This design was run with modified .lib files in place of the original ASAP7 PDK's. Gate delays, capacitances and power were changed (see the excerpt below), so these are not the results of the original ASAP7. The PDK's .lef, .gds and wire RC files are unchanged.

==> src/rtl/cl_wavefront_crawler.sv <==
// Anti-diagonal wavefront walker over an (X+1)x(Y+1) grid, emitting LANES cells per group.
// Optional abort input is enabled by defining CL_WAVEFRONT_CRAWLER_ABORT_EN.
module cl_wavefront_crawler #(
  parameter int COORD_W = 8,
  parameter int LANES   = 4
) (
  input  logic               clock_i,
  input  logic               reset_i,
`ifdef CL_WAVEFRONT_CRAWLER_ABORT_EN
  input  logic               abort_i,
`endif
  input  logic               start_i,
  input  logic [COORD_W-1:0] dim_x_i,
  input  logic [COORD_W-1:0] dim_y_i,
  output logic               busy_o,
  output logic               done_o,
  output logic               valid_o,
  input  logic               ready_i,
  output logic [COORD_W-1:0] base_x_o,
  output logic [COORD_W-1:0] base_y_o,
  output logic [LANES-1:0]   lane_mask_o,
  output logic               diag_last_o,
  output logic [COORD_W:0]   diag_idx_o
);
  localparam int W1 = COORD_W + 1;
  localparam logic [COORD_W:0]   LANES_W = W1'(LANES);
  localparam logic [COORD_W-1:0] LANES_N = COORD_W'(LANES);

  typedef enum logic [1:0] {S_IDLE, S_RUN, S_DONE} state_e;

  state_e             state_q, state_d;
  logic [COORD_W-1:0] dim_x_q, dim_x_d, dim_y_q, dim_y_d;
  logic [COORD_W-1:0] base_x_q, base_x_d, base_y_q, base_y_d;
  logic [COORD_W:0]   diag_q, diag_d;

  logic             abort_w;
  logic             run_w, lane_last_w;
  logic [COORD_W:0] bx_w, by_w, xmax_w, ymax_w, room_y_w, rem_w, diag_max_w;
  logic [COORD_W:0] next_d_w, next_x_w;
  logic [LANES-1:0] mask_w;

`ifdef CL_WAVEFRONT_CRAWLER_ABORT_EN
  assign abort_w = abort_i;
`else
  assign abort_w = 1'b0;
`endif

  // All remainder/diagonal arithmetic is one bit wider so X=Y=max cannot wrap.
  assign bx_w       = {1'b0, base_x_q};
  assign by_w       = {1'b0, base_y_q};
  assign xmax_w     = {1'b0, dim_x_q};
  assign ymax_w     = {1'b0, dim_y_q};
  assign room_y_w   = ymax_w - by_w;
  assign rem_w      = ((bx_w < room_y_w) ? bx_w : room_y_w) + W1'(1);
  assign diag_max_w = xmax_w + ymax_w;
  assign next_d_w   = diag_q + W1'(1);
  assign next_x_w   = (next_d_w < xmax_w) ? next_d_w : xmax_w;
  assign lane_last_w = (rem_w <= LANES_W);
  assign run_w       = (state_q == S_RUN);

  always_comb begin
    for (int k = 0; k < LANES; k++) begin
      mask_w[k] = (bx_w >= W1'(k)) && ((by_w + W1'(k)) <= ymax_w);
    end
  end

  // NOTE: every next-state signal gets its hold value first, so no path can infer a latch.
  always_comb begin
    state_d  = state_q;
    dim_x_d  = dim_x_q;
    dim_y_d  = dim_y_q;
    base_x_d = base_x_q;
    base_y_d = base_y_q;
    diag_d   = diag_q;
    case (state_q)
      S_IDLE: begin
        if (start_i) begin
          state_d  = S_RUN;
          dim_x_d  = dim_x_i;
          dim_y_d  = dim_y_i;
          base_x_d = '0;
          base_y_d = '0;
          diag_d   = '0;
        end
      end
      S_RUN: begin
        if (abort_w) begin
          state_d = S_IDLE;
        end else if (ready_i) begin
          if (!lane_last_w) begin
            base_x_d = base_x_q - LANES_N;
            base_y_d = base_y_q + LANES_N;
          end else if (diag_q == diag_max_w) begin
            state_d = S_DONE;
          end else begin
            diag_d   = next_d_w;
            base_x_d = COORD_W'(next_x_w);
            base_y_d = COORD_W'(next_d_w - next_x_w);
          end
        end
      end
      S_DONE:  state_d = S_IDLE;
      default: state_d = S_IDLE;
    endcase
  end

  // NOTE: state registers use non-blocking assignments so all flops update together at the edge.
  always_ff @(posedge clock_i or posedge reset_i) begin
    if (reset_i) begin
      state_q  <= S_IDLE;
      dim_x_q  <= '0;
      dim_y_q  <= '0;
      base_x_q <= '0;
      base_y_q <= '0;
      diag_q   <= '0;
    end else begin
      state_q  <= state_d;
      dim_x_q  <= dim_x_d;
      dim_y_q  <= dim_y_d;
      base_x_q <= base_x_d;
      base_y_q <= base_y_d;
      diag_q   <= diag_d;
    end
  end

  // Group outputs read zero outside RUN, so reset clears them without a clock edge.
  assign valid_o     = run_w;
  assign busy_o      = (state_q != S_IDLE);
  assign done_o      = (state_q == S_DONE);
  assign base_x_o    = run_w ? base_x_q : '0;
  assign base_y_o    = run_w ? base_y_q : '0;
  assign lane_mask_o = run_w ? mask_w : '0;
  assign diag_last_o = run_w && lane_last_w;
  assign diag_idx_o  = run_w ? diag_q : '0;

endmodule

==> config.mk <==
export PLATFORM = asap7
export DESIGN_NAME = cl_wavefront_crawler
export DESIGN_NICKNAME = d
export VERILOG_FILES = /design/src/rtl/cl_wavefront_crawler.sv
export SDC_FILE = /design/constraint.sdc
export NUM_CORES = 1
export LEC_CHECK = 0
export ABC_CLOCK_PERIOD_IN_PS = 2070
export BUFFER_PORTS_ARGS = -buffer_cell BUFx2_ASAP7_75t_R
export CAP_MARGIN = 40
export CORE_ASPECT_RATIO = 0.6
export CORE_UTILIZATION = 60
export CORNER = TC
export CTS_CLUSTER_SIZE = 8
export DETAILED_ROUTE_END_ITERATION = 8
export PLACE_DENSITY = 0.95
export SETUP_SLACK_MARGIN = 40.0
export SLEW_MARGIN = 5
export SYNTH_ARGS = -nofsm -noshare
export SYNTH_HDL_FRONTEND = slang
export SYNTH_SLANG_ARGS = --single-unit
export TC_NLDM_LIB_FILES = /design/modified/asap7sc7p5t_AO_RVT_TT_nldm_211120.lib /design/modified/asap7sc7p5t_INVBUF_RVT_TT_nldm_220122.lib /design/modified/asap7sc7p5t_OA_RVT_TT_nldm_211120.lib /design/modified/asap7sc7p5t_SIMPLE_RVT_TT_nldm_211120.lib /design/modified/asap7sc7p5t_SEQ_RVT_TT_nldm_220123.lib
==> constraint.sdc <==
# times in ps, capacitances in fF
create_clock -name clock_i -period 2070 [get_ports clock_i]
set_input_delay 310.5 -clock clock_i [delete_from_list [all_inputs] [get_ports clock_i]]
set_output_delay 310.5 -clock clock_i [all_outputs]
set_load 2 [all_outputs]
==> asap7_excerpts/config.mk <==
# From asap7/config.mk (excerpt)
# A value set with ?= is a default, which the design's own settings replace.
export DONT_USE_CELLS          = *x1p*_ASAP7* *xp*_ASAP7*
export DONT_USE_CELLS          += SDF* ICG*
export PLACE_DENSITY ?= 0.60
export MIN_ROUTING_LAYER       ?= M2
export MIN_CLK_ROUTING_LAYER   ?= M4
export MAX_ROUTING_LAYER       ?= M7
==> asap7_excerpts/tech.lef <==
# From asap7/lef/asap7_tech_1x_201209.lef (excerpt)
LAYER M1
  TYPE ROUTING ;
  DIRECTION VERTICAL ;
  PITCH 0.036 ;
  WIDTH 0.018 ;
END M1
LAYER M2
  TYPE ROUTING ;
  DIRECTION HORIZONTAL ;
  WIDTH 0.018 ;
  PITCH 0.045 0.036 ;
END M2
LAYER M3
  TYPE ROUTING ;
  DIRECTION VERTICAL ;
  PITCH 0.036 ;
  WIDTH 0.018 ;
END M3
LAYER M4
  TYPE ROUTING ;
  DIRECTION HORIZONTAL ;
  PITCH 0.048 ;
  WIDTH 0.024 ;
END M4
LAYER M5
  TYPE ROUTING ;
  DIRECTION VERTICAL ;
  PITCH 0.048 ;
  WIDTH 0.024 ;
END M5
LAYER M6
  TYPE ROUTING ;
  DIRECTION HORIZONTAL ;
  PITCH 0.064 ;
  WIDTH 0.032 ;
END M6
LAYER M7
  TYPE ROUTING ;
  DIRECTION VERTICAL ;
  PITCH 0.064 ;
  WIDTH 0.032 ;
  TYPE ROUTING ;
  DIRECTION VERTICAL ;
END M7
# From asap7/lef/asap7sc7p5t_28_R_1x_220121a.lef (excerpt)
SITE asap7sc7p5t
  CLASS CORE ;
  SIZE 0.054 BY 0.270 ;
END asap7sc7p5t
==> asap7_excerpts/setRC.tcl <==
# From asap7/setRC.tcl (excerpt)
# kohm/um and fF/um, for estimates until the routed wires are extracted.
set_layer_rc -layer M2 -resistance 4.62311E-02 -capacitance 1.84542E-01
set_layer_rc -layer M3 -resistance 3.63251E-02 -capacitance 1.53955E-01
set_layer_rc -layer M4 -resistance 2.03083E-02 -capacitance 1.89434E-01
set_layer_rc -layer M5 -resistance 1.93005E-02 -capacitance 1.71593E-01
set_layer_rc -layer M6 -resistance 1.18619E-02 -capacitance 1.76146E-01
set_layer_rc -layer M7 -resistance 1.25311E-02 -capacitance 1.47030E-01
set_wire_rc -signal -resistance 3.23151E-02 -capacitance 1.73323E-01
set_wire_rc -clock -resistance 5.13971E-02 -capacitance 1.44549E-01
==> asap7_excerpts/modified/cells.lib <==
/* Modified .lib (not the original ASAP7 values) */
/* Excerpt of the modified library that the flow read. Cells: for some kinds of gate, the type with
   the most instances after synthesis of run 1. Some cells of the worst setup path after synthesis
   of run 1 are included. Some of that path's arcs have their delay table, with only the index
   points near the path's slews and loads. Where several tables fit an arc's edges, the slowest sets
   its delay; tables that set no delay on this path are left out. The other tables are samples, cut
   to their first index points. All files have the units and conditions of the first. Other cells,
   attributes and tables are omitted. */
/* /design/modified/asap7sc7p5t_AO_RVT_TT_nldm_211120.lib (modified) */
library (asap7sc7p5t_AO_RVT_TT_nldm_211120) {
  delay_model : table_lookup;
  capacitive_load_unit (1,ff);
  leakage_power_unit : "1pW";
  time_unit : "1ps";
  voltage_unit : "1V";
  input_threshold_pct_fall : 50;
  input_threshold_pct_rise : 50;
  nom_voltage : 0.7;
  output_threshold_pct_fall : 50;
  output_threshold_pct_rise : 50;
  slew_lower_threshold_pct_fall : 10;
  slew_lower_threshold_pct_rise : 10;
  slew_upper_threshold_pct_fall : 90;
  slew_upper_threshold_pct_rise : 90;
  lu_table_template (delay_template_7x7_x1) {
    variable_1 : input_net_transition;
    variable_2 : total_output_net_capacitance;
  }
  cell (AO21x1_ASAP7_75t_R) {
    area : 0.08748;
    leakage_power () {
      value : 111.626;
    }
    pin (Y) {
      direction : output;
      function : "(A1 * A2) + (B)";
      max_capacitance : 46.08;
    }
    pin (A1) {
      direction : input;
      capacitance : 0.683911;
      rise_capacitance : 0.683911;
      fall_capacitance : 0.673399;
    }
    pin (A2) {
      direction : input;
      capacitance : 0.701125;
      rise_capacitance : 0.701125;
      fall_capacitance : 0.70062;
    }
    pin (B) {
      direction : input;
      capacitance : 0.702007;
      rise_capacitance : 0.694347;
      fall_capacitance : 0.702007;
    }
  }
  cell (AOI21x1_ASAP7_75t_R) {
    area : 0.11664;
    pin (Y) {
      direction : output;
      function : "(!A1 * !B) + (!A2 * !B)";
      max_capacitance : 23.04;
      timing () {
        related_pin : "A1";
        timing_sense : negative_unate;
        timing_type : combinational;
        cell_rise (delay_template_7x7_x1) {
          index_1 ("10, 20, 40, 80");
          index_2 ("1.44, 2.88, 5.76");
          values ( \
            "14.9539, 21.1137, 33.1722", \
            "17.6442, 23.8154, 35.9894", \
            "21.6105, 28.9606, 41.4705", \
            "27.4509, 36.4903, 51.5483" \
          );
        }
      }
    }
    pin (A1) {
      direction : input;
      capacitance : 1.3684;
      rise_capacitance : 1.35156;
      fall_capacitance : 1.3684;
    }
    pin (A2) {
      direction : input;
      capacitance : 1.18485;
      rise_capacitance : 1.18485;
      fall_capacitance : 1.18383;
    }
    pin (B) {
      direction : input;
      capacitance : 1.39528;
      rise_capacitance : 1.39528;
      fall_capacitance : 1.39285;
    }
  }
}
/* /design/modified/asap7sc7p5t_INVBUF_RVT_TT_nldm_220122.lib (modified) */
library (asap7sc7p5t_INVBUF_RVT_TT_nldm_211120) {
  lu_table_template (delay_template_7x7_x1) {
    variable_1 : input_net_transition;
    variable_2 : total_output_net_capacitance;
  }
  cell (BUFx2_ASAP7_75t_R) {
    area : 0.0729;
    leakage_power () {
      value : 199.182;
    }
    pin (Y) {
      direction : output;
      function : "A";
      max_capacitance : 92.16;
    }
    pin (A) {
      direction : input;
      capacitance : 0.657163;
      rise_capacitance : 0.657163;
      fall_capacitance : 0.657103;
    }
  }
  cell (BUFx3_ASAP7_75t_R) {
    area : 0.08748;
    pin (Y) {
      direction : output;
      function : "A";
      max_capacitance : 92.16;
      timing () {
        related_pin : "A";
        timing_sense : positive_unate;
        timing_type : combinational;
        cell_fall (delay_template_7x7_x1) {
          index_1 ("10, 20, 40");
          index_2 ("5.76, 11.52");
          values ( \
            "33.5666, 42.7748", \
            "38.6025, 47.577", \
            "47.4967, 56.7391" \
          );
        }
      }
    }
    pin (A) {
      direction : input;
      capacitance : 0.774396;
      rise_capacitance : 0.774396;
      fall_capacitance : 0.774366;
    }
  }
  cell (INVx1_ASAP7_75t_R) {
    area : 0.04374;
    leakage_power () {
      value : 51.1588;
    }
    pin (Y) {
      direction : output;
      function : "!A";
      max_capacitance : 46.08;
      timing () {
        related_pin : "A";
        timing_sense : negative_unate;
        timing_type : combinational;
        cell_rise (delay_template_7x7_x1) {
          index_1 ("40, 80");
          index_2 ("1.44, 2.88");
          values ( \
            "22.5615, 30.7773", \
            "30.6544, 42.2274" \
          );
        }
      }
    }
    pin (A) {
      direction : input;
      capacitance : 0.867899;
      rise_capacitance : 0.867899;
      fall_capacitance : 0.867506;
    }
  }
}
/* /design/modified/asap7sc7p5t_OA_RVT_TT_nldm_211120.lib (modified) */
library (asap7sc7p5t_OA_RVT_TT_nldm_211120) {
  lu_table_template (delay_template_7x7_x1) {
    variable_1 : input_net_transition;
    variable_2 : total_output_net_capacitance;
  }
  power_lut_template (power_template_7x7_x1) {
    variable_1 : input_transition_time;
    variable_2 : total_output_net_capacitance;
  }
  cell (OA21x2_ASAP7_75t_R) {
    area : 0.10206;
    leakage_power () {
      value : 236.503;
    }
    pin (Y) {
      direction : output;
      function : "(A1 * B) + (A2 * B)";
      max_capacitance : 92.16;
      internal_power () {
        related_pin : "B";
        when : "(!A1 * A2)";
        rise_power (power_template_7x7_x1) {
          index_1 ("5, 10");
          index_2 ("1.44, 2.88, 5.76");
          values ( \
            "0.173348, 0.181725, 0.190224", \
            "0.169653, 0.177777, 0.186493" \
          );
        }
      }
    }
    pin (A1) {
      direction : input;
      capacitance : 0.593512;
      rise_capacitance : 0.585445;
      fall_capacitance : 0.593512;
    }
    pin (A2) {
      direction : input;
      capacitance : 0.625833;
      rise_capacitance : 0.624799;
      fall_capacitance : 0.625833;
    }
    pin (B) {
      direction : input;
      capacitance : 0.61274;
      rise_capacitance : 0.61274;
      fall_capacitance : 0.604669;
    }
  }
  cell (OA31x2_ASAP7_75t_R) {
    area : 0.2187;
    pin (Y) {
      direction : output;
      function : "(A1 * B1) + (A2 * B1) + (A3 * B1)";
      max_capacitance : 92.16;
      timing () {
        related_pin : "A2";
        timing_sense : positive_unate;
        timing_type : combinational;
        cell_rise (delay_template_7x7_x1) {
          index_1 ("20, 40");
          index_2 ("1.44, 2.88, 5.76, 11.52");
          values ( \
            "44.197, 49.9025, 59.5661, 76.9854", \
            "53.1219, 58.8152, 68.4951, 85.8931" \
          );
        }
      }
    }
    pin (A1) {
      direction : input;
      capacitance : 0.943479;
      rise_capacitance : 0.926152;
      fall_capacitance : 0.943479;
    }
    pin (A2) {
      direction : input;
      capacitance : 0.948359;
      rise_capacitance : 0.932768;
      fall_capacitance : 0.948359;
    }
    pin (A3) {
      direction : input;
      capacitance : 1.13809;
      rise_capacitance : 1.13809;
      fall_capacitance : 1.13652;
    }
    pin (B1) {
      direction : input;
      capacitance : 0.536926;
      rise_capacitance : 0.536926;
      fall_capacitance : 0.528632;
    }
  }
}
/* /design/modified/asap7sc7p5t_SIMPLE_RVT_TT_nldm_211120.lib (modified) */
library (asap7sc7p5t_SIMPLE_RVT_TT_nldm_211120) {
  lu_table_template (delay_template_7x7_x1) {
    variable_1 : input_net_transition;
    variable_2 : total_output_net_capacitance;
  }
  power_lut_template (power_template_7x7_x1) {
    variable_1 : input_transition_time;
    variable_2 : total_output_net_capacitance;
  }
  cell (AND3x1_ASAP7_75t_R) {
    area : 0.08748;
    leakage_power () {
      value : 165.246;
    }
    pin (Y) {
      direction : output;
      function : "(A * B * C)";
      max_capacitance : 46.08;
    }
    pin (A) {
      direction : input;
      capacitance : 0.57796;
      rise_capacitance : 0.57732;
      fall_capacitance : 0.57796;
    }
    pin (B) {
      direction : input;
      capacitance : 0.541955;
      rise_capacitance : 0.541955;
      fall_capacitance : 0.530279;
    }
    pin (C) {
      direction : input;
      capacitance : 0.541244;
      rise_capacitance : 0.541244;
      fall_capacitance : 0.528491;
    }
  }
  cell (AND3x2_ASAP7_75t_R) {
    area : 0.10206;
    pin (Y) {
      direction : output;
      function : "(A * B * C)";
      max_capacitance : 92.16;
      timing () {
        related_pin : "C";
        timing_sense : positive_unate;
        timing_type : combinational;
        cell_fall (delay_template_7x7_x1) {
          index_1 ("20, 40");
          index_2 ("1.44, 2.88, 5.76");
          values ( \
            "25.088, 28.2748, 33.8865", \
            "31.9853, 35.2445, 40.8761" \
          );
        }
      }
    }
    pin (A) {
      direction : input;
      capacitance : 0.578649;
      rise_capacitance : 0.577383;
      fall_capacitance : 0.578649;
    }
    pin (B) {
      direction : input;
      capacitance : 0.539789;
      rise_capacitance : 0.539789;
      fall_capacitance : 0.528582;
    }
    pin (C) {
      direction : input;
      capacitance : 0.572432;
      rise_capacitance : 0.572432;
      fall_capacitance : 0.560429;
    }
  }
  cell (FAx1_ASAP7_75t_R) {
    area : 0.20412;
    pin (CON) {
      direction : output;
      function : "(!A * !B) + (!A * !CI) + (!B * !CI)";
      max_capacitance : 46.08;
    }
    pin (SN) {
      direction : output;
      function : "(A * B * !CI) + (A * !B * CI) + (!A * B * CI) + (!A * !B * !CI)";
      max_capacitance : 46.08;
      timing () {
        related_pin : "CI";
        timing_sense : non_unate;
        timing_type : combinational;
        cell_fall (delay_template_7x7_x1) {
          index_1 ("20, 40, 80");
          index_2 ("1.44, 2.88, 5.76");
          values ( \
            "50.3221, 75.6692, 125.157", \
            "56.0792, 81.3941, 130.715", \
            "66.7294, 93.115, 142.36" \
          );
        }
      }
    }
    pin (A) {
      direction : input;
      capacitance : 2.42986;
      rise_capacitance : 2.42498;
      fall_capacitance : 2.42986;
    }
    pin (B) {
      direction : input;
      capacitance : 2.65562;
      rise_capacitance : 2.65449;
      fall_capacitance : 2.65562;
    }
    pin (CI) {
      direction : input;
      capacitance : 1.98763;
      rise_capacitance : 1.98476;
      fall_capacitance : 1.98763;
    }
  }
  cell (MAJx2_ASAP7_75t_R) {
    area : 0.13122;
    leakage_power () {
      value : 182.876;
    }
    pin (Y) {
      direction : output;
      function : "(A * B) + (A * C) + (B * C)";
      max_capacitance : 92.16;
    }
    pin (A) {
      direction : input;
      capacitance : 0.794832;
      rise_capacitance : 0.794348;
      fall_capacitance : 0.794832;
    }
    pin (B) {
      direction : input;
      capacitance : 1.49985;
      rise_capacitance : 1.48796;
      fall_capacitance : 1.49985;
    }
    pin (C) {
      direction : input;
      capacitance : 1.27548;
      rise_capacitance : 1.27548;
      fall_capacitance : 1.27438;
    }
  }
  cell (NAND2x1_ASAP7_75t_R) {
    area : 0.08748;
    leakage_power () {
      value : 155.1;
    }
    pin (Y) {
      direction : output;
      function : "(!A) + (!B)";
      max_capacitance : 46.08;
      timing () {
        related_pin : "B";
        timing_sense : negative_unate;
        timing_type : combinational;
        cell_fall (delay_template_7x7_x1) {
          index_1 ("10, 20");
          index_2 ("1.44, 2.88, 5.76");
          values ( \
            "14.2816, 20.0362, 31.5522", \
            "18.2212, 24.6665, 36.12" \
          );
        }
      }
    }
    pin (A) {
      direction : input;
      capacitance : 1.0793;
      rise_capacitance : 1.0793;
      fall_capacitance : 1.03983;
    }
    pin (B) {
      direction : input;
      capacitance : 1.07946;
      rise_capacitance : 1.07784;
      fall_capacitance : 1.07946;
    }
  }
  cell (NOR2x1_ASAP7_75t_R) {
    area : 0.08748;
    leakage_power () {
      value : 104.22;
    }
    pin (Y) {
      direction : output;
      function : "(!A * !B)";
      max_capacitance : 46.08;
      timing () {
        related_pin : "A";
        timing_sense : negative_unate;
        timing_type : combinational;
        cell_rise (delay_template_7x7_x1) {
          index_1 ("5, 10, 20");
          index_2 ("0.72, 1.44");
          values ( \
            "9.49606, 12.3667", \
            "11.0345, 13.9278", \
            "13.4771, 16.6966" \
          );
        }
      }
    }
    pin (A) {
      direction : input;
      capacitance : 1.34182;
      rise_capacitance : 1.29142;
      fall_capacitance : 1.34182;
    }
    pin (B) {
      direction : input;
      capacitance : 1.36302;
      rise_capacitance : 1.36302;
      fall_capacitance : 1.35971;
    }
  }
  cell (OR3x1_ASAP7_75t_R) {
    area : 0.08748;
    leakage_power () {
      value : 91.8714;
    }
    pin (Y) {
      direction : output;
      function : "(A) + (B) + (C)";
      max_capacitance : 46.08;
    }
    pin (A) {
      direction : input;
      capacitance : 0.632915;
      rise_capacitance : 0.632915;
      fall_capacitance : 0.630671;
    }
    pin (B) {
      direction : input;
      capacitance : 0.591776;
      rise_capacitance : 0.579665;
      fall_capacitance : 0.591776;
    }
    pin (C) {
      direction : input;
      capacitance : 0.592082;
      rise_capacitance : 0.578841;
      fall_capacitance : 0.592082;
    }
  }
  cell (OR5x1_ASAP7_75t_R) {
    area : 0.11664;
    pin (Y) {
      direction : output;
      function : "(A) + (B) + (C) + (D) + (E)";
      max_capacitance : 46.08;
      timing () {
        related_pin : "A";
        timing_sense : positive_unate;
        timing_type : combinational;
        cell_fall (delay_template_7x7_x1) {
          index_1 ("10, 20, 40");
          index_2 ("0.72, 1.44");
          values ( \
            "42.8585, 48.0304", \
            "45.2195, 50.3987", \
            "51.3735, 56.359" \
          );
        }
      }
    }
    pin (A) {
      direction : input;
      capacitance : 0.552827;
      rise_capacitance : 0.552827;
      fall_capacitance : 0.551368;
    }
    pin (B) {
      direction : input;
      capacitance : 0.502544;
      rise_capacitance : 0.490227;
      fall_capacitance : 0.502544;
    }
    pin (C) {
      direction : input;
      capacitance : 0.500766;
      rise_capacitance : 0.488097;
      fall_capacitance : 0.500766;
    }
    pin (D) {
      direction : input;
      capacitance : 0.501441;
      rise_capacitance : 0.489034;
      fall_capacitance : 0.501441;
    }
    pin (E) {
      direction : input;
      capacitance : 0.54136;
      rise_capacitance : 0.528055;
      fall_capacitance : 0.54136;
    }
  }
  cell (TIEHIx1_ASAP7_75t_R) {
    area : 0.04374;
    leakage_power () {
      value : 0.701466;
    }
    pin (H) {
      direction : output;
      function : "1";
    }
  }
  cell (XNOR2x2_ASAP7_75t_R) {
    area : 0.16038;
    leakage_power () {
      value : 392.651;
    }
    pin (Y) {
      direction : output;
      function : "(A * B) + (!A * !B)";
      max_capacitance : 92.16;
      internal_power () {
        related_pin : "B";
        when : "!A";
        rise_power (power_template_7x7_x1) {
          index_1 ("5, 10, 20");
          index_2 ("1.44, 2.88");
          values ( \
            "0.636598, 0.646788", \
            "0.631452, 0.641219", \
            "0.623873, 0.63364" \
          );
        }
      }
    }
    pin (A) {
      direction : input;
      capacitance : 1.13801;
      rise_capacitance : 1.13302;
      fall_capacitance : 1.13801;
    }
    pin (B) {
      direction : input;
      capacitance : 1.10021;
      rise_capacitance : 1.10021;
      fall_capacitance : 0.977851;
    }
  }
  cell (XOR2x2_ASAP7_75t_R) {
    area : 0.16038;
    pin (Y) {
      direction : output;
      function : "(A * !B) + (!A * B)";
      max_capacitance : 92.16;
      timing () {
        related_pin : "B";
        timing_sense : negative_unate;
        timing_type : combinational;
        when : "A";
        cell_rise (delay_template_7x7_x1) {
          index_1 ("40, 80");
          index_2 ("1.44, 2.88");
          values ( \
            "59.7535, 65.0361", \
            "71.2422, 76.4318" \
          );
        }
      }
    }
    pin (A) {
      direction : input;
      capacitance : 1.07738;
      rise_capacitance : 0.981802;
      fall_capacitance : 1.07738;
    }
    pin (B) {
      direction : input;
      capacitance : 1.13728;
      rise_capacitance : 1.13728;
      fall_capacitance : 1.12827;
    }
  }
}
/* /design/modified/asap7sc7p5t_SEQ_RVT_TT_nldm_220123.lib (modified) */
library (asap7sc7p5t_SEQ_RVT_TT_nldm_220123) {
  lu_table_template (delay_template_7x7) {
    variable_1 : input_net_transition;
    variable_2 : total_output_net_capacitance;
  }
  power_lut_template (passive_power_template_7x1) {
    variable_1 : input_transition_time;
  }
  cell (DFFASRHQNx1_ASAP7_75t_R) {
    area : 0.37908;
    leakage_power () {
      value : 256.814;
    }
    pin (QN) {
      direction : output;
      function : "IQN";
      max_capacitance : 46.08;
      timing () {
        related_pin : "CLK";
        timing_sense : non_unate;
        timing_type : rising_edge;
        cell_fall (delay_template_7x7) {
          index_1 ("5, 10");
          index_2 ("2.88, 5.76, 11.52");
          values ( \
            "56.4615, 67.7421, 85.8984", \
            "57.9141, 69.1946, 87.355" \
          );
        }
      }
    }
    pin (CLK) {
      direction : input;
      capacitance : 0.453641;
      rise_capacitance : 0.453641;
      fall_capacitance : 0.451874;
      internal_power () {
        when : "(!D * !RESETN * !SETN * !QN)";
        rise_power (passive_power_template_7x1) {
          index_1 ("5, 10, 20");
          values ( \
            "0.467274, 0.462189, 0.453649" \
          );
        }
      }
    }
    pin (D) {
      direction : input;
      capacitance : 0.550445;
      rise_capacitance : 0.550445;
      fall_capacitance : 0.54758;
    }
    pin (RESETN) {
      direction : input;
      capacitance : 0.724994;
      rise_capacitance : 0.724994;
      fall_capacitance : 0.722578;
    }
    pin (SETN) {
      direction : input;
      capacitance : 1.05786;
      rise_capacitance : 1.0557;
      fall_capacitance : 1.05786;
    }
    ff (IQN,IQNN) {
      clear : "!SETN";
      clocked_on : "CLK";
      next_state : "!D";
      preset : "!RESETN";
    }
  }
}
# results with the modified .lib
The excerpt's cells in the synthesized netlist of run 1
{"lib_cell": "INVx1", "count": 62, "area_um2": 2.712}
{"lib_cell": "DFFASRHQNx1", "count": 43, "area_um2": 16.300}
{"lib_cell": "AND3x1", "count": 41, "area_um2": 3.587}
{"lib_cell": "NAND2x1", "count": 41, "area_um2": 3.587}
{"lib_cell": "OA21x2", "count": 36, "area_um2": 3.674}
{"lib_cell": "XNOR2x2", "count": 33, "area_um2": 5.293}
{"lib_cell": "AO21x1", "count": 30, "area_um2": 2.624}
{"lib_cell": "NOR2x1", "count": 20, "area_um2": 1.750}
{"lib_cell": "BUFx2", "count": 20, "area_um2": 1.458}
{"lib_cell": "OR3x1", "count": 18, "area_um2": 1.575}
{"lib_cell": "MAJx2", "count": 17, "area_um2": 2.231}
{"lib_cell": "XOR2x2", "count": 12, "area_um2": 1.925}
{"lib_cell": "BUFx3", "count": 11, "area_um2": 0.962}
{"lib_cell": "FAx1", "count": 8, "area_um2": 1.633}
{"lib_cell": "AOI21x1", "count": 5, "area_um2": 0.583}
{"lib_cell": "OR5x1", "count": 5, "area_um2": 0.583}
{"lib_cell": "OA31x2", "count": 1, "area_um2": 0.219}
{"lib_cell": "AND3x2", "count": 1, "area_um2": 0.102}
{"lib_cell": "TIEHIx1", "count": 1, "area_um2": 0.044}
{"lib_cell": "other types (28)", "count": 129, "area_um2": 15.294}
{"lib_cell": "total", "count": 534, "area_um2": 66.135}

Slew, load and delay along the worst setup path after synthesis of run 1
Ideal clock, no wire load.
{"block": "synth_path_start", "path_kind": "register to output", "launch_clk_at_ps": 0.0}
{"lib_cell": "DFFASRHQNx1", "arc": "CLK->QN", "edge_in_out": "rise->fall", "in_slew_ps": 0.0, "fanout": 6, "load_fF": 6.48, "arc_delay_ps": 68.6}
{"lib_cell": "INVx1", "arc": "A->Y", "edge_in_out": "fall->rise", "in_slew_ps": 51.1, "fanout": 5, "load_fF": 2.79, "arc_delay_ps": 33.4}
{"lib_cell": "OA211x2", "arc": "A1->Y", "edge_in_out": "rise->rise", "in_slew_ps": 39.6, "fanout": 3, "load_fF": 2.58, "arc_delay_ps": 57.1}
{"lib_cell": "OA31x2", "arc": "A2->Y", "edge_in_out": "rise->rise", "in_slew_ps": 28.5, "fanout": 4, "load_fF": 4.01, "arc_delay_ps": 57.5}
{"lib_cell": "OAI21x1", "arc": "A2->Y", "edge_in_out": "rise->fall", "in_slew_ps": 35.9, "fanout": 1, "load_fF": 1.37, "arc_delay_ps": 23.1}
{"lib_cell": "AOI21x1", "arc": "A1->Y", "edge_in_out": "fall->rise", "in_slew_ps": 33.7, "fanout": 1, "load_fF": 1.98, "arc_delay_ps": 23.0}
{"lib_cell": "FAx1", "arc": "CI->SN", "edge_in_out": "rise->fall", "in_slew_ps": 28.3, "fanout": 3, "load_fF": 2.31, "arc_delay_ps": 68.0}
{"lib_cell": "XOR2x2", "arc": "B->Y", "edge_in_out": "fall->rise", "in_slew_ps": 55.1, "fanout": 1, "load_fF": 1.08, "arc_delay_ps": 62.8}
{"lib_cell": "NAND2x1", "arc": "B->Y", "edge_in_out": "rise->fall", "in_slew_ps": 16.9, "fanout": 2, "load_fF": 1.47, "arc_delay_ps": 17.1}
{"lib_cell": "OR5x1", "arc": "A->Y", "edge_in_out": "fall->fall", "in_slew_ps": 27.0, "fanout": 1, "load_fF": 0.96, "arc_delay_ps": 49.1}
{"lib_cell": "OA221x2", "arc": "B2->Y", "edge_in_out": "fall->fall", "in_slew_ps": 20.5, "fanout": 4, "load_fF": 4.92, "arc_delay_ps": 64.8}
{"lib_cell": "AND3x2", "arc": "C->Y", "edge_in_out": "fall->fall", "in_slew_ps": 36.6, "fanout": 4, "load_fF": 2.88, "arc_delay_ps": 34.1}
{"lib_cell": "OA21x2", "arc": "A1->Y", "edge_in_out": "fall->fall", "in_slew_ps": 16.1, "fanout": 3, "load_fF": 1.83, "arc_delay_ps": 40.0}
{"lib_cell": "BUFx3", "arc": "A->Y", "edge_in_out": "fall->fall", "in_slew_ps": 18.8, "fanout": 10, "load_fF": 7.89, "arc_delay_ps": 41.3}
{"block": "synth_capture", "arrival_time_ps": 640.0, "required_time_ps": 1759.5, "setup_slack_ps": 1119.5}

# results with the modified .lib
==> results of run 1 <==
## worst max-delay path, cell delays in order (launching register included)
cell                     delay, ps
DFFASRHQNx1_ASAP7_75t_R         81
INVx1_ASAP7_75t_R               39
OA211x2_ASAP7_75t_R             61
OA31x2_ASAP7_75t_R              61
OAI21x1_ASAP7_75t_R             25
AOI21x1_ASAP7_75t_R             25
FAx1_ASAP7_75t_R                75
XOR2x2_ASAP7_75t_R              70
NAND2x1_ASAP7_75t_R             19
OR5x1_ASAP7_75t_R               53
OA221x2_ASAP7_75t_R             69
AND3x2_ASAP7_75t_R              37
OA21x2_ASAP7_75t_R              63
BUFx2_ASAP7_75t_R               51
## cell usage in the layout, fill, tap and decap left out, types with 8 or more instances in the layout
cell type | Yosys | routed
TIEHIx1_ASAP7_75t_R | 1 | 43
OA21x2_ASAP7_75t_R | 36 | 36
AND2x2_ASAP7_75t_R | 14 | 14
NAND2x1_ASAP7_75t_R | 41 | 41
NOR2x1_ASAP7_75t_R | 20 | 20
AND3x1_ASAP7_75t_R | 41 | 41
DFFASRHQNx1_ASAP7_75t_R | 43 | 43
FAx1_ASAP7_75t_R | 8 | 8
OR4x1_ASAP7_75t_R | 12 | 12
AO32x1_ASAP7_75t_R | 12 | 12
INVx1_ASAP7_75t_R | 62 | 62
AO21x1_ASAP7_75t_R | 30 | 30
AND4x1_ASAP7_75t_R | 20 | 20
OR2x2_ASAP7_75t_R | 11 | 11
OR3x1_ASAP7_75t_R | 18 | 18
XNOR2x2_ASAP7_75t_R | 33 | 33
OA211x2_ASAP7_75t_R | 12 | 12
MAJx2_ASAP7_75t_R | 17 | 17
BUFx2_ASAP7_75t_R | 20 | 52
XOR2x2_ASAP7_75t_R | 12 | 12
## cell type report
cell class	instances	area (sq um)	share of cell area
clock buffer	6	0.656	0.00920
inverter	64	2.86	0.0401
tap	58	1.69	0.0237
timing repair buffer	53	3.88	0.0544
tie	43	1.88	0.0264
sequential	43	16.3	0.229
clock inverter	1	0.0437	0.000613
multi-input combinational	391	44.0	0.617
## registers in the layout, summed over array words and instances (netlist names)
register / count
base_x_q: 8
base_y_q: 8
diag_q: 9
dim_x_q: 8
dim_y_q: 8
state_q: 2
## logic make-up (layout without fill, tap and decap cells)
family,count (synthesis),after routing,synth area share
and+or+nand+nor,192,192,0.271
other,1,43,0.000661
AOI/OAI and AO/OA,127,127,0.221
buffers and inverters,99,124,0.0875
DFF,43,43,0.246
xor gates and xnor gates,47,47,0.114
adders and majority gates,25,25,0.0584
## worst max-delay path by stage
stage,end,slack (ps),depth (start not counted)
floorplan,diag_last_o,1120,13
global placement,diag_last_o,1067,13
detailed placement,diag_last_o,1050,13
CTS,diag_last_o,954,13
global route,diag_last_o,931,13
finish,diag_last_o,939,13
## cells in the mapped netlist, types with 6 or more instances
library cell              n  area [sq um]
OR4x1_ASAP7_75t_R        12          1.22
OAI21x1_ASAP7_75t_R       6         0.700
INVx1_ASAP7_75t_R        62          2.71
NOR2x1_ASAP7_75t_R       20          1.75
AND2x2_ASAP7_75t_R       14          1.22
NAND2x1_ASAP7_75t_R      41          3.59
AND3x1_ASAP7_75t_R       41          3.59
FAx1_ASAP7_75t_R          8          1.63
OA21x2_ASAP7_75t_R       36          3.67
XOR2x2_ASAP7_75t_R       12          1.92
OR3x1_ASAP7_75t_R        18          1.57
AND5x1_ASAP7_75t_R        6         0.700
DFFASRHQNx1_ASAP7_75t_R  43          16.3
AND4x1_ASAP7_75t_R       20          2.04
XNOR2x2_ASAP7_75t_R      33          5.29
AO32x1_ASAP7_75t_R       12          1.40
BUFx3_ASAP7_75t_R        11         0.962
OA211x2_ASAP7_75t_R      12          1.40
AO22x1_ASAP7_75t_R        6         0.787
AO21x1_ASAP7_75t_R       30          2.62
BUFx2_ASAP7_75t_R        20          1.46
MAJx2_ASAP7_75t_R        17          2.23
OR2x2_ASAP7_75t_R        11         0.962
## metal layers
layer,routed length [microns],track usage
M5,32,0.0172
M2,541,0.302
M6,0,0
M4,345,0.0647
M3,757,0.238
M7,0,0
## report_power, final
group	internal, W	switching (W)
Sequential	0.0000454	0.0000130
Clock	0.00000655	0.00000831
Combinational	0.0000634	0.0000490
## through the flow
stage | std cells | cell area, sq um | utilization | hold WS, ps
2_1_floorplan | 576 | 68.0 | - | 73.7
3_3_place_gp | 652 | 70.6 | 0.668 | 81.0
3_5_place_dp | 652 | 70.6 | 0.668 | 83.9
4_1_cts | 659 | 71.3 | 0.675 | 82.8
5_1_grt | 659 | 71.3 | 0.675 | 86.9
6_report | 659 | 71.3 | 0.675 | 85.4
==> results, run 1 <==
- The total number of clock tree sinks is 43.
- The cell at the root of the clock tree is BUFx4_ASAP7_75t_R.
- The total overflow left after global routing is 0.
- The worst register-to-register path begins at base_y_q[1]$_DFFE_PP0P_.
- The clock period could shrink to 1131 ps.
- The via count of the first global-routing pass is 4,770.
- In the final layout, the share of cells above drive strength 1 is 0.349.
- Buffers inserted during clock tree synthesis total 5.
- In this run the register-to-register setup slack is 1224 ps.
- Summed over all failing endpoints, the final setup total negative slack is 0 ps.
- Once the clock tree was built, the setup fixing pass inserted 0 buffers.
- The maximum clock rate is 0.885 GHz.
- Entering global routing, the biggest net connects 44 pins.
- The post-detailed-routing wire length is 1680 microns.
- The cell area power density is 2600 nW/um^2.
- The startpoint type of the worst setup path is a flop.
- The number of search-and-repair iterations in the first detailed-routing pass is 4.
- The via density per instance is 8.59.
- The count of input and output buffers is 52.
- Setup repair after global routing left no endpoint under its margin.
- The data required time of the worst path is 1760 ps.
- The number of slew-limit violations in the final report is 0.
- The area of the core is 106 sq um.
- Overall power consumption after layout is estimated at 0.000186 W.
- In this run the remaining antenna-violating nets after routing total 0.
- The number of warning messages in the yosys log is 1.
- The worst setup path is captured at an output pin.
- The slack of the critical path is 939 ps.
- The maximum vdd drop is 0.000626 V.
- The count of inserted antenna diode cells is 0.
- The floorplan step defined a die boundary enclosing 158 sq um.
- The die extent in x is 15.6 microns.
- The final layout net count is 629.
- The type of the worst min-delay path is flop to flop.
- The endpoint identified for the worst register-to-register timing path is base_y_q[2]$_DFFE_PP0P_.
- The number of distinct standard cells referenced by the synthesized netlist is 47.
- The most used flip-flop cell after synthesis is DFFASRHQNx1_ASAP7_75t_R.
- The first routing iteration left 151 violations.
- The total vias in the final route is 5,661.
- The total of endpoints with negative setup slack in the final report is 0.
- The headroom to the max-slew limit is 0.289.
- Summed over all nets, the half-perimeter wirelength after detailed placement is 1290 microns.
- The floorplan step set the die height to 10.1 microns.
- Along the worst path, the maximum fanout reaches 12.
- For this run, design rule violations remaining after detail routing come to 0.
- The effective utilization at floorplan is 0.626.
- The endpoint arrival time on the critical path is 820 ps.
- 53 I/O pins were placed.
- Post-CTS repair changed the size of 0 cells.
- The fraction of synthesis flops using an asynchronous set or reset pin is 1.00.
- The analysis attributes to cell leakage a power of 73.4 nW.
- The portion of the clock cycle consumed by the worst path in the final layout is 0.546.
- The run finished with clean final reports.
- No sink is reached through more buffers than the 2 on the longest clock path.
- The final hold violation count was 0.
- The worst hold path was traced through 2 stages.
- Hold repair after CTS inserted 0 buffers.
- The clock tree from TritonCTS is done.
- The global-route wire length before repair is 2520 microns.
- Clock skew on the completed layout was measured at 6.18 ps.
- The critical path is of the flop to output pin type.
- Fill cells in the final layout number 550.
- The worst slack at placement is 1050 ps.
- The worst hold path terminates at base_x_q[4]$_DFFE_PP0P_.
- The share of the Yosys chip area taken by registers is 0.246.
- The number of cells on the worst reg-to-reg path is 14.
- Dividing the detail-routed wire length by the instance count gives 2.54 microns.
- Summing every instance area after synthesis gives 66.1 sq um.
- The H-tree was split into 2 levels.
- The critical path starts at base_y_q[1]$_DFFE_PP0P_.
- The instance count of the mapped netlist is 534.
- The synthesized design contains 43 register bits.
- Across the run, the number of max-cap violations was 0.
- The clock latency of the later-clocked register in the worst-skew pair is 85 ps.
- Clock-pin slew was measured on the worst setup and hold paths at 37 ps.
- The startpoint of the most critical hold path is base_x_q[4]$_DFFE_PP0P_.
- The transition at the pin with the smallest max-transition slack is 227 ps.
- The area added between synthesis and finish is 7.83%.
- In this run the core area contains 29 standard-cell rows.
- The routability congestion estimate from global placement is 0.649.
- The mean post-synth cell area is 0.124 sq um.
- The global-route usage over all layers is 0.128.
No activity file was read; power rests on OpenSTA's default activity.
==> inputs of run 2 (changes only) <==
--- a/config.mk
+++ b/config.mk
@@ -5,7 +5,7 @@
 export SDC_FILE = /design/constraint.sdc
 export NUM_CORES = 1
 export LEC_CHECK = 0
-export ABC_CLOCK_PERIOD_IN_PS = 2070
+export ABC_CLOCK_PERIOD_IN_PS = 1050
 export BUFFER_PORTS_ARGS = -buffer_cell BUFx2_ASAP7_75t_R
 export CAP_MARGIN = 40
 export CORE_ASPECT_RATIO = 0.6
==> constraint.sdc (replaced) <==
# times in ps, capacitances in fF
create_clock -name clock_i -period 1050 [get_ports clock_i]
set_input_delay 157.5 -clock clock_i [delete_from_list [all_inputs] [get_ports clock_i]]
set_output_delay 157.5 -clock clock_i [all_outputs]
set_load 2 [all_outputs]
# results with the modified .lib
==> results, run 2 (synthesis results as in run 1) <==
- The via count of the first global-routing pass is 4,890 (+2.5%).
- The number of maximum-capacitance violations is 0 (unchanged).
- The terminus of the critical flop-to-flop path is base_y_q[2]$_DFFE_PP0P_.
- The area added between synthesis and finish is 7.98%.
- The post-detailed-routing wire length is 1690 microns (+0.89%).
- The final hold violation count is 0 (unchanged).
- The utilization of the core after routing came to 0.676 (+0.000965).
- The worst setup path is launched from a flop.
- The number of buffers inserted during clock tree synthesis is 5 (unchanged).
- The die extent in x is 15.6 microns (unchanged).
- The number of slew-limit violations in the final report is 0 (unchanged).
- Clock tree synthesis selected as its root buffer the cell BUFx4_ASAP7_75t_R.
- The cell-internal power came to 0.000229 W (+98%).
- The final-layout setup total negative slack is 0 ps (unchanged).
- TritonCTS built the clock tree.
- The data required time of the worst path is 893 ps (-867 ps).
- The routed length per placed instance was 2.56 microns (+0.74%).
- The final clock skew is 6.67 ps (+0.493 ps).
- The detailed placer's ending HPWL was 1290 microns (+0.44%).
- The final critical delay including setup and external delays is 976 ps.
- The endpoint arrival time on the critical path is 819 ps (about the same).
- The cell area power density came to 5150 nW/um^2 (+98%).
- The final layout net count is 629 (unchanged).
- The register with the most flip-flops in the final layout is diag_q.
- The via density per instance is 8.48 (-1.3%).
- The count of input and output buffers came to 52 (unchanged).
- The count of routing violations after the opening detailed-route iteration is 248 (+64%).
- The number of I/O pins came to 53 (unchanged).
- The maximum vdd drop was 0.00140 V (+120%).
- The worst flop-to-flop path startpoint is base_y_q[1]$_DFFE_PP0P_.
- The clock network power share came to 0.087 (+0.007).
- The number of buffers added for setup after CTS is 0 (unchanged).
- The clock-pin slew on the worst setup and hold paths is 38 ps (about the same).
- The critical path starts at base_y_q[2]$_DFFE_PP0P_.
- The reported net switching power was 0.000140 W (+98%).
- The delay of the slowest critical-path stage came to 98 ps (+17 ps).
- The total overflow reported by the global router came to 0 (unchanged).
- The share of post-route cells with drive strength above 1 is 0.352 (+0.00274).
- The total leakage power is 73.5 nW (+0.21%).
- The number of nets still failing antenna checks after routing was 0 (unchanged).
- The routability congestion estimate from global placement was 0.649 (about the same).
- The largest individual stage delay along the critical path comes from the cell DFFASRHQNx1_ASAP7_75t_R.
- The clock latency of the later-clocked register in the worst-skew pair is 86 ps (about the same).
- The total number of clock tree sinks came to 43 (unchanged).
- The total vias in the final route came to 5,595 (-1.2%).
- Static timing analysis puts the maximum clock frequency at 1.02 GHz.
- The global-route usage over all layers came to 0.128 (+0.000442).
- The headroom to the max-slew limit came to 0.313 (+0.0241).
- In the finished design, the share of the clock period the worst path needs comes to 0.930.
- STA classifies the critical path endpoint as an output pin.
- The count of inserted antenna diode cells is 0 (unchanged).
- The most critical setup path has its endpoint at diag_last_o.
- The combinational group share of total power is 0.599 (-0.007).
- Setup repair after global routing left no endpoint under its margin.
- The effective utilization at floorplan is 0.626 (unchanged).
- The number of search-and-repair iterations in the first detailed-routing pass is 4 (unchanged).
- Traced cell by cell, the critical path runs through INVx1 -> AND2x2 -> OA31x2 -> OAI21x1 -> AOI21x1 -> FAx1 -> XOR2x2 -> NAND2x1 -> OR5x1 -> OA221x2 -> AND3x2 -> OA21x2 -> BUFx2.
- The maximum fanout encountered on the critical timing path is 12 (unchanged).
- The DRC violation count after routing is 0 (unchanged).
- The largest net degree at the start of global routing is 44 (unchanged).
- The hold buffer count at CTS was 0 (unchanged).
- The run finished with clean final reports.
- The transition at the pin with the smallest max-transition slack was 220 ps (-7.70 ps).
- The depth of the worst register-to-register path is 14 (unchanged).
- The slack of the worst reg-to-reg path is 221 ps (-1003 ps).
- The global-route wire length before repair is 2530 microns (+0.16%).
- The placement row count is 29 (unchanged).
- The overall die height came to 10.1 microns (unchanged).
- The area of the core is 106 sq um (unchanged).
- The library cell used most frequently in the layout, excluding fill and tap cells, is INVx1_ASAP7_75t_R.
- The net switching fraction of the power is 0.379 (about the same).
- In the layout the commonest cells are INVx1_ASAP7_75t_R, BUFx2_ASAP7_75t_R, DFFASRHQNx1_ASAP7_75t_R, TIEHIx1_ASAP7_75t_R.
- The die footprint was 158 sq um (unchanged).
- The fraction of power consumed by sequential logic was 0.314 (about the same).
- In this run the worst hold path is classified as flop to flop.
- The clock tree buffer depth was 2 (unchanged).
- The number of flip-flops in the largest register was 9 (unchanged).
- The total of endpoints with negative setup slack in the final report is 0 (unchanged).
- The start-to-end type of the worst setup path is flop to output pin.
- The number of cells upsized or downsized after cts is 0 (unchanged).
- The total number of H-tree levels is 2 (unchanged).
## run 2: changes by cell type in the layout (fill, tap and decap cells not counted), sizes merged
cell  delta
BUF      +1
## run 2: power by group through the flow
stage	logic [W]	clock network [W]	registers [W]
finish	0.000221	0.0000319	0.000116
global placement	0.000215	0	0.000116
floorplan	0.000203	0	0.000104
detailed placement	0.000218	0	0.000117
global route	0.000226	0.0000337	0.000116
CTS	0.000219	0.0000320	0.000114
## run 2: cell type report
cell class	count	area (sq um)
repair buffers	53	3.88
multi-input cells	391	44.0
tie cells	43	1.88
clock inverters	1	0.0729
flip-flops and latches	43	16.3
inverters	64	2.86
clock buffers	7	0.729
well taps	58	1.69
fillers	554	34.3
## run 2: metrics by stage
stage / instances / power, W / instance area (sq um) / hold slack (ps) / setup slack, ps
global placement: 652 / 0.000332 / 70.6 / 79.6 / 200
detailed placement: 652 / 0.000335 / 70.6 / 82.8 / 183
global route: 660 / 0.000376 / 71.4 / 85.2 / 59.0
finish: 660 / 0.000368 / 71.4 / 82.4 / 73.8
floorplan: 576 / 0.000307 / 68.0 / 73.7 / 253
CTS: 660 / 0.000365 / 71.4 / 81.7 / 86.8
## run 2: worst max-delay path: cells and delay by family, from the launching register on
kind	cells	cell delay, ps
compound gates	5	232
simple gates	4	145
buf+inv	2	106
flops	1	98
fa+ha+maj	1	76
xor+xnor	1	69
## run 2: worst min-delay path by stage
stage	to	cells after the start	startpoint
detailed placement	base_x_q[4]$_DFFE_PP0P_	2	base_x_q[4]$_DFFE_PP0P_
global placement	base_x_q[4]$_DFFE_PP0P_	2	base_x_q[4]$_DFFE_PP0P_
floorplan	base_x_q[4]$_DFFE_PP0P_	2	base_x_q[4]$_DFFE_PP0P_
finish	base_x_q[4]$_DFFE_PP0P_	2	base_x_q[4]$_DFFE_PP0P_
global route	base_x_q[4]$_DFFE_PP0P_	2	base_x_q[4]$_DFFE_PP0P_
CTS	base_x_q[4]$_DFFE_PP0P_	2	base_x_q[4]$_DFFE_PP0P_
## run 2: per-layer routing
layer	GRT usage	wire length (microns)	vias up
M7	0	0	-
M6	0	0	0
M5	0.0180	28	0
M4	0.0587	320	45
M3	0.238	775	607
M2	0.310	566	2993
M1	-	-	1950
